## src/rtl/uart_sel_ctrl.sv

```systemverilog
// rtl/uart_sel_ctrl.sv - UART port-select controller with debounce and idle-gated switch-over
//
// Ports:
//   clk       system clock, single domain
//   reset     synchronous active-high reset
//   sw0, sw1  raw select switches (asynchronous, bouncy)
//   tx_line   host transmit line, 1 = idle (asynchronous)
//   rx_line   selected-port receive line, 1 = idle (asynchronous)
//   s0, s1    committed select pair to the UART selector (registered)
//   pending   debounced selection differs from the committed one
//   switched  one-cycle pulse accompanying a new s1/s0 value
module uart_sel_ctrl #(
  parameter int DEBOUNCE_CYCLES = 270000,
  parameter int IDLE_CYCLES     = 28125
) (
  input  logic clk,
  input  logic reset,
  input  logic sw0,
  input  logic sw1,
  input  logic tx_line,
  input  logic rx_line,
  output logic s0,
  output logic s1,
  output logic pending,
  output logic switched
);

  localparam int DB_W   = (DEBOUNCE_CYCLES > 1) ? $clog2(DEBOUNCE_CYCLES) : 1;
  localparam int IDLE_W = $clog2(IDLE_CYCLES + 1);
  localparam logic [DB_W-1:0]   DB_MAX   = DB_W'(DEBOUNCE_CYCLES - 1);
  localparam logic [IDLE_W-1:0] IDLE_MAX = IDLE_W'(IDLE_CYCLES);

  typedef enum logic [1:0] {
    ST_ACTIVE  = 2'd0,
    ST_PENDING = 2'd1,
    ST_SWITCH  = 2'd2
  } state_t;

  logic [1:0]        sw_meta_q, sw_sync_q;
  logic [1:0]        line_meta_q, line_sync_q;
  logic [1:0]        cand_q;
  logic [DB_W-1:0]   db_cnt_q;
  logic [1:0]        deb_q;
  logic [IDLE_W-1:0] idle_cnt_q;
  logic              line_idle;
  state_t            state_q, state_d;
  logic [1:0]        sel_q, sel_d;
  logic              switched_q, switched_d;

  // Two-flop synchronizers; lines reset to idle so a reset does not look like traffic.
  always_ff @(posedge clk) begin
    if (reset) begin
      sw_meta_q   <= 2'b00;
      sw_sync_q   <= 2'b00;
      line_meta_q <= 2'b11;
      line_sync_q <= 2'b11;
    end else begin
      sw_meta_q   <= {sw1, sw0};
      sw_sync_q   <= sw_meta_q;
      line_meta_q <= {tx_line, rx_line};
      line_sync_q <= line_meta_q;
    end
  end

  // Debounce: any difference from the candidate (either bit) restarts the count.
  always_ff @(posedge clk) begin
    if (reset) begin
      cand_q   <= 2'b00;
      db_cnt_q <= '0;
      deb_q    <= 2'b00;
    end else begin
      if (sw_sync_q != cand_q) begin
        cand_q   <= sw_sync_q;
        db_cnt_q <= '0;
      end else if (db_cnt_q != DB_MAX) begin
        db_cnt_q <= db_cnt_q + 1'b1;
      end
      if (db_cnt_q == DB_MAX) begin
        deb_q <= cand_q;
      end
    end
  end

  // Idle monitor. Only a clean 1 on both lines counts as idle. The count also
  // restarts on a commit, so consecutive switch-overs are a full frame apart.
  always_ff @(posedge clk) begin
    if (reset) begin
      idle_cnt_q <= '0;
    end else if (line_sync_q != 2'b11 || state_q == ST_SWITCH) begin
      idle_cnt_q <= '0;
    end else if (idle_cnt_q != IDLE_MAX) begin
      idle_cnt_q <= idle_cnt_q + 1'b1;
    end
  end

  assign line_idle = (idle_cnt_q == IDLE_MAX);

  always_ff @(posedge clk) begin
    if (reset) begin
      state_q    <= ST_ACTIVE;
      sel_q      <= 2'b00;
      switched_q <= 1'b0;
    end else begin
      state_q    <= state_d;
      sel_q      <= sel_d;
      switched_q <= switched_d;
    end
  end

  // SWITCH commits whatever is debounced at that moment, so a change made
  // while waiting for idle is honoured without an intermediate value.
  always_comb begin
    state_d    = state_q;
    sel_d      = sel_q;
    switched_d = 1'b0;
    case (state_q)
      ST_ACTIVE: begin
        if (deb_q != sel_q) state_d = ST_PENDING;
      end
      ST_PENDING: begin
        if (deb_q == sel_q) state_d = ST_ACTIVE;
        else if (line_idle) state_d = ST_SWITCH;
      end
      ST_SWITCH: begin
        sel_d      = deb_q;
        switched_d = 1'b1;
        state_d    = ST_ACTIVE;
      end
      default: begin
        state_d = ST_ACTIVE;
      end
    endcase
  end

  assign s0       = sel_q[0];
  assign s1       = sel_q[1];
  assign pending  = (state_q != ST_ACTIVE);
  assign switched = switched_q;

endmodule

```

## config.mk

```make
export PLATFORM = asap7
export DESIGN_NAME = uart_sel_ctrl
export DESIGN_NICKNAME = d
export VERILOG_FILES = /design/src/rtl/uart_sel_ctrl.sv
export SDC_FILE = /design/constraint.sdc
export NUM_CORES = 1
export LEC_CHECK = 0
export ABC_AREA = 1
export ABC_CLOCK_PERIOD_IN_PS = 490
export BUFFER_PORTS_ARGS = -buffer_cell BUFx2_ASAP7_75t_R
export CORE_MARGIN = 1
export CORE_UTILIZATION = 37
export CORNER = BC
export CTS_CLUSTER_SIZE = 30
export DETAILED_ROUTE_END_ITERATION = 12
export PLACE_DENSITY = 0.66
export SLEW_MARGIN = 5
export SYNTH_ARGS = -nofsm -noshare
export SYNTH_HDL_FRONTEND = slang
export SYNTH_SLANG_ARGS = --single-unit
```

## constraint.sdc

```tcl
# times in ps, capacitances in fF
create_clock -name clk -period 490 [get_ports clk]
set_clock_uncertainty 15 [all_clocks]
set_input_delay 0 -clock clk [delete_from_list [all_inputs] [get_ports clk]]
set_output_delay 0 -clock clk [all_outputs]
set_load 3 [all_outputs]
```

# Word level (Yosys, flattened, before mapping)
# Index checks and enable logic that the tools add are counted.
# totals
regBits	51
in_bits	6
output_inout_bits	4
wordCells	36
# classes
addsub	2
n_eq_ne	12
mux	5
n_reduce_logical	6
# op_table
cell	n
adder 19 x 1 -> 19 bit (second input constant)	1
== test 19 bit (second input constant)	1
inequality test 19 bit (second input constant)	1
adder 15 x 1 -> 15 bit (second input constant)	1
== test 15 bit (second input constant)	1
inequality test 15 bit (second input constant)	1
2-to-1 mux 2 bit	3
inequality test 2 bit	2
inequality test 2 bit (second input constant)	2
one-hot mux 2 bit (2 select lines)	1
OR reduction 2 bit	2
inequality test 3 bit (second input constant)	1
== test 2 x 1 -> 1 bit (second input constant)	1
== test 2 bit	1
== test 2 bit (second input constant)	1
logical NOT 2 bit	1
AND reduction 2 bit	1
nonzero test 2 bit	1
logical OR 1 bit	1
2-to-1 mux 1 bit	1

# Depth between registers and ports, before layout
# depth
word_depth	4
depth_mapped	8
mapped_depth_nobuf	7

# Worst setup path before layout
# OpenSTA, ideal clock, no wires.
# synth_path
kind	flip-flop to flip-flop
from	reg db_cnt_q[4]
to	reg db_cnt_q[16]
setup_time_ps	10.1
t_arrival_ps	149.0
required_time_ps	464.9
slack_ps	315.9
path_stages_with_launch	7
path_buffers	0
period_less_slack_ps	174.1
cell_sequence	DFFHQNx1 NOR2x1 NAND2x2 NOR2x2 NAND2x2 OA21x2 NOR2x2
# synth_between
elab_chain_cells	1
elab_cells_between_ends	2
cone_classes	add/sub: 1; eq/ne: 1
# synth_rtl
item	line_no	rtl
start: declaration	42	logic [DB_W-1:0] db_cnt_q;
start signal: assignment	76	db_cnt_q <= db_cnt_q + 1'b1;
adder 19 x 1 -> 19 bit or inequality test 19 bit (tied branches)	76, 75	
# Several ways; a longest one is shown, not always the timed one.
# A chain may end at the register's enable or synchronous reset.

# Final worst setup path
# layout_path
from	reg db_cnt_q[4]
to	reg db_cnt_q[14]
# The elaborated chain is that of the path after synthesis.

==> results.toml <==
[timing]
slew-limit-headroom_pct = 82.3
post-route-period-util_pct = 37.8
period_minus_slack_ps = 185
rsz0062_at_grt = "false"
setup_violations = 0
slew_violations = 0
setup-tns-final_ps = 0
worst_pin_slew_ps = 56.6
hold_viol = 0
fmax_mhz = 5400

[layout]
final_area_um2 = 44.0
register_area_um2 = 14.9
num-nets-final = 347
postLayoutCoreUtil_pct = 43.0
fillers = 500
final_cell_mix = "DFFHQNx1, NOR2x1, NAND2x1"
drive_gt1_share_pct = 29.2
layout_commonest_cell = "DFFHQNx1"
area_growth_pct = 12.3
fin_cells = 416
n_antenna_cell = 0
multi_input_area_um2 = 21.9

[clocking]
ctsHoldBuffers = 25
clkLatencyLatePin_ps = 47
cts_buffers = 5
cts_sinks = 51
cts_resized = 0
cts_buffer_depth = 2
cts-root-buf = "BUFx2"
cts_setup_buffers = 0
clkTransAtPathRegs_ps = 41
h-tree-depth = 2
cts_tree = "done"

[power_and_ir_drop]
p_sw_mw = 0.0747
power_mw = 0.265
comb_power_share_pct = 8.2
clkPwrFrac_pct = 30.8
p_per_area_nw_per_um2 = 6010
peakVddDrop_uv = 1490
p_leak_nw = 24.9
p_int_mw = 0.190
seqPwrFrac_pct = 61.0
p_sw_share_pct = 28.2

[synthesis]
async_flop_share_pct = 0
yosys_most_used_dff = "DFFHQNx1"
synthesis.nets = 311
synthCells = 305
yosysWarnings = 1
synthTopCellsByArea = "DFFHQNx1, NOR2x1, NAND2x1, INVx1, AND3x1"
syn_avg_cell_area_um2 = 0.129
ys_types = 28
synth_seq_cells = 51
synth_largest_area_cell = "DFFHQNx1"
netlist_area_um2 = 39.2
ys_seq_area_share_pct = 37.9
yosys.area.top_type_share_pct = 37.9

[global_routing]
grt_pass1_wl_um = 946
grt_overflow_total = 0
grt_max_degree = 19
grt_util_all_layers_pct = 4.76
grt_pass1_vias = 2203

[detailed_routing]
routedWlPerCell_um = 1.31
via_count = 2272
drtPass1Iterations = 4
drt_drc_violations_left = 0
wl_um = 543
viasPerCell = 5.46
drt_iter0_markers = 43
final_antenna_net_count = 0

[placed_design]
place_area_um2 = 41.5
io_buffer_count = 9
gp_congestion = 0.544
dp_cells = 383
dp_hpwl_um = 412

[min_path]
hp-class = "in -> reg"

[floorplan]
core_area_um2 = 102
fp.dieH_um = 12.3
start_util_pct = 38.3
ios = 10
die_x_um = 12.3
rows = 37
die-area_um2 = 151

[critical_path]
worstSetupPathType = "reg -> reg"
crit_path_end_kind = "flip-flop"
cp_max_fo = 5
arrival_ps = 205
cp-start-kind = "flip-flop"
cp_data_required_time_ps = 509

[job]
maxCapViolations = 0

[status]
status = "complete, no violations"
## logic make-up (layout without fill, tap and decap cells)
| kind of cell | after synthesis | count (layout) | share of synthesized area (%) |
|---|---|---|---|
| flip-flops | 51 | 51 | 37.9 |
| buffers and inverters | 46 | 83 | 6.28 |
| AND/OR/NAND/NOR | 159 | 159 | 41.5 |
| AO/OA/AOI/OAI | 41 | 41 | 11.0 |
| XOR/XNOR | 8 | 8 | 3.27 |
## registers in the layout (all words and copies together) (netlist names)
signal,count
cand_q,2
sel_q,2
deb_q,2
db_cnt_q,19
state_q,2
line_meta_q,2
idle_cnt_q,15
sw_meta_q,2
switched,1
sw_sync_q,2
line_sync_q,2
## cells in the mapped netlist (3+ instances only)
cell / instances
AND2x2: 14
AND3x1: 15
AND4x1: 3
AO21x1: 13
AOI21x1: 11
DFFHQNx1: 51
INVx1: 37
NAND2x1: 40
NAND2x2: 7
NAND3x1: 7
NOR2x1: 49
NOR2x2: 9
NOR3x1: 6
OA21x2: 8
OAI21x1: 8
OR2x2: 5
XNOR2x2: 5
XOR2x2: 3
## area by class of cell
type                            count  area share, %
Clock buffer                        5          0.828
Clock inverter                      3          0.794
Inverter                           41           4.40
Multi-Input combinational cell    208           49.7
Sequential cell                    51           33.8
Tap cell                           74           4.90
Timing Repair Buffer               34           5.63
## worst max-delay path, stage by stage, from the launching register on
cell and delay [ps]:
DFFHQNx1 55, NOR2x1 25, NAND2x2 21, NOR2x2 18, NAND2x2 18, OAI21x1 10, AOI21x1 8
## metal layers
layer	GRT usage [%]	wire, um	share of wire [%]
M4	1.49	25	4.6
M2	11.0	253	47
M3	9.17	253	47
M5	1.59	11	2.0
M6	0	0	0
M7	0	0	0
## power by group through the flow
stage	combinational [mW]	clock [mW]	sequential, mW
CTS	0.0217	0.0832	0.162
global route	0.0226	0.0877	0.162
global placement	0.0174	0	0.167
floorplan	0.0164	0	0.167
detailed placement	0.0175	0	0.167
finish	0.0216	0.0816	0.162
## metrics by stage
stage          setup slack [ps]  hold slack, ps
6_report                    305            3.79
5_1_grt                     297            1.85
4_1_cts                     305            1.56
3_5_place_dp                307           -1.12
3_3_place_gp                310           -1.22
2_1_floorplan               316           -12.8
## worst paths after layout
| kind | start | slack [ps] | cells past startpoint | end |
|---|---|---|---|---|
| worst max-delay path | db_cnt_q[4]$_SDFFE_PP0P_ | 305 | 6 | db_cnt_q[14]$_SDFFE_PP0P_ |
| worst min register to register | line_meta_q[0]$_SDFF_PP1_ | 18 | 1 | line_sync_q[0]$_SDFF_PP1_ |
| worst min-delay path | reset | 4 | 6 | sw_sync_q[1]$_SDFF_PP0_ |
| worst max register to register | db_cnt_q[4]$_SDFFE_PP0P_ | 305 | 6 | db_cnt_q[14]$_SDFFE_PP0P_ |
Note: power is estimated with default switching activity, not from simulation.
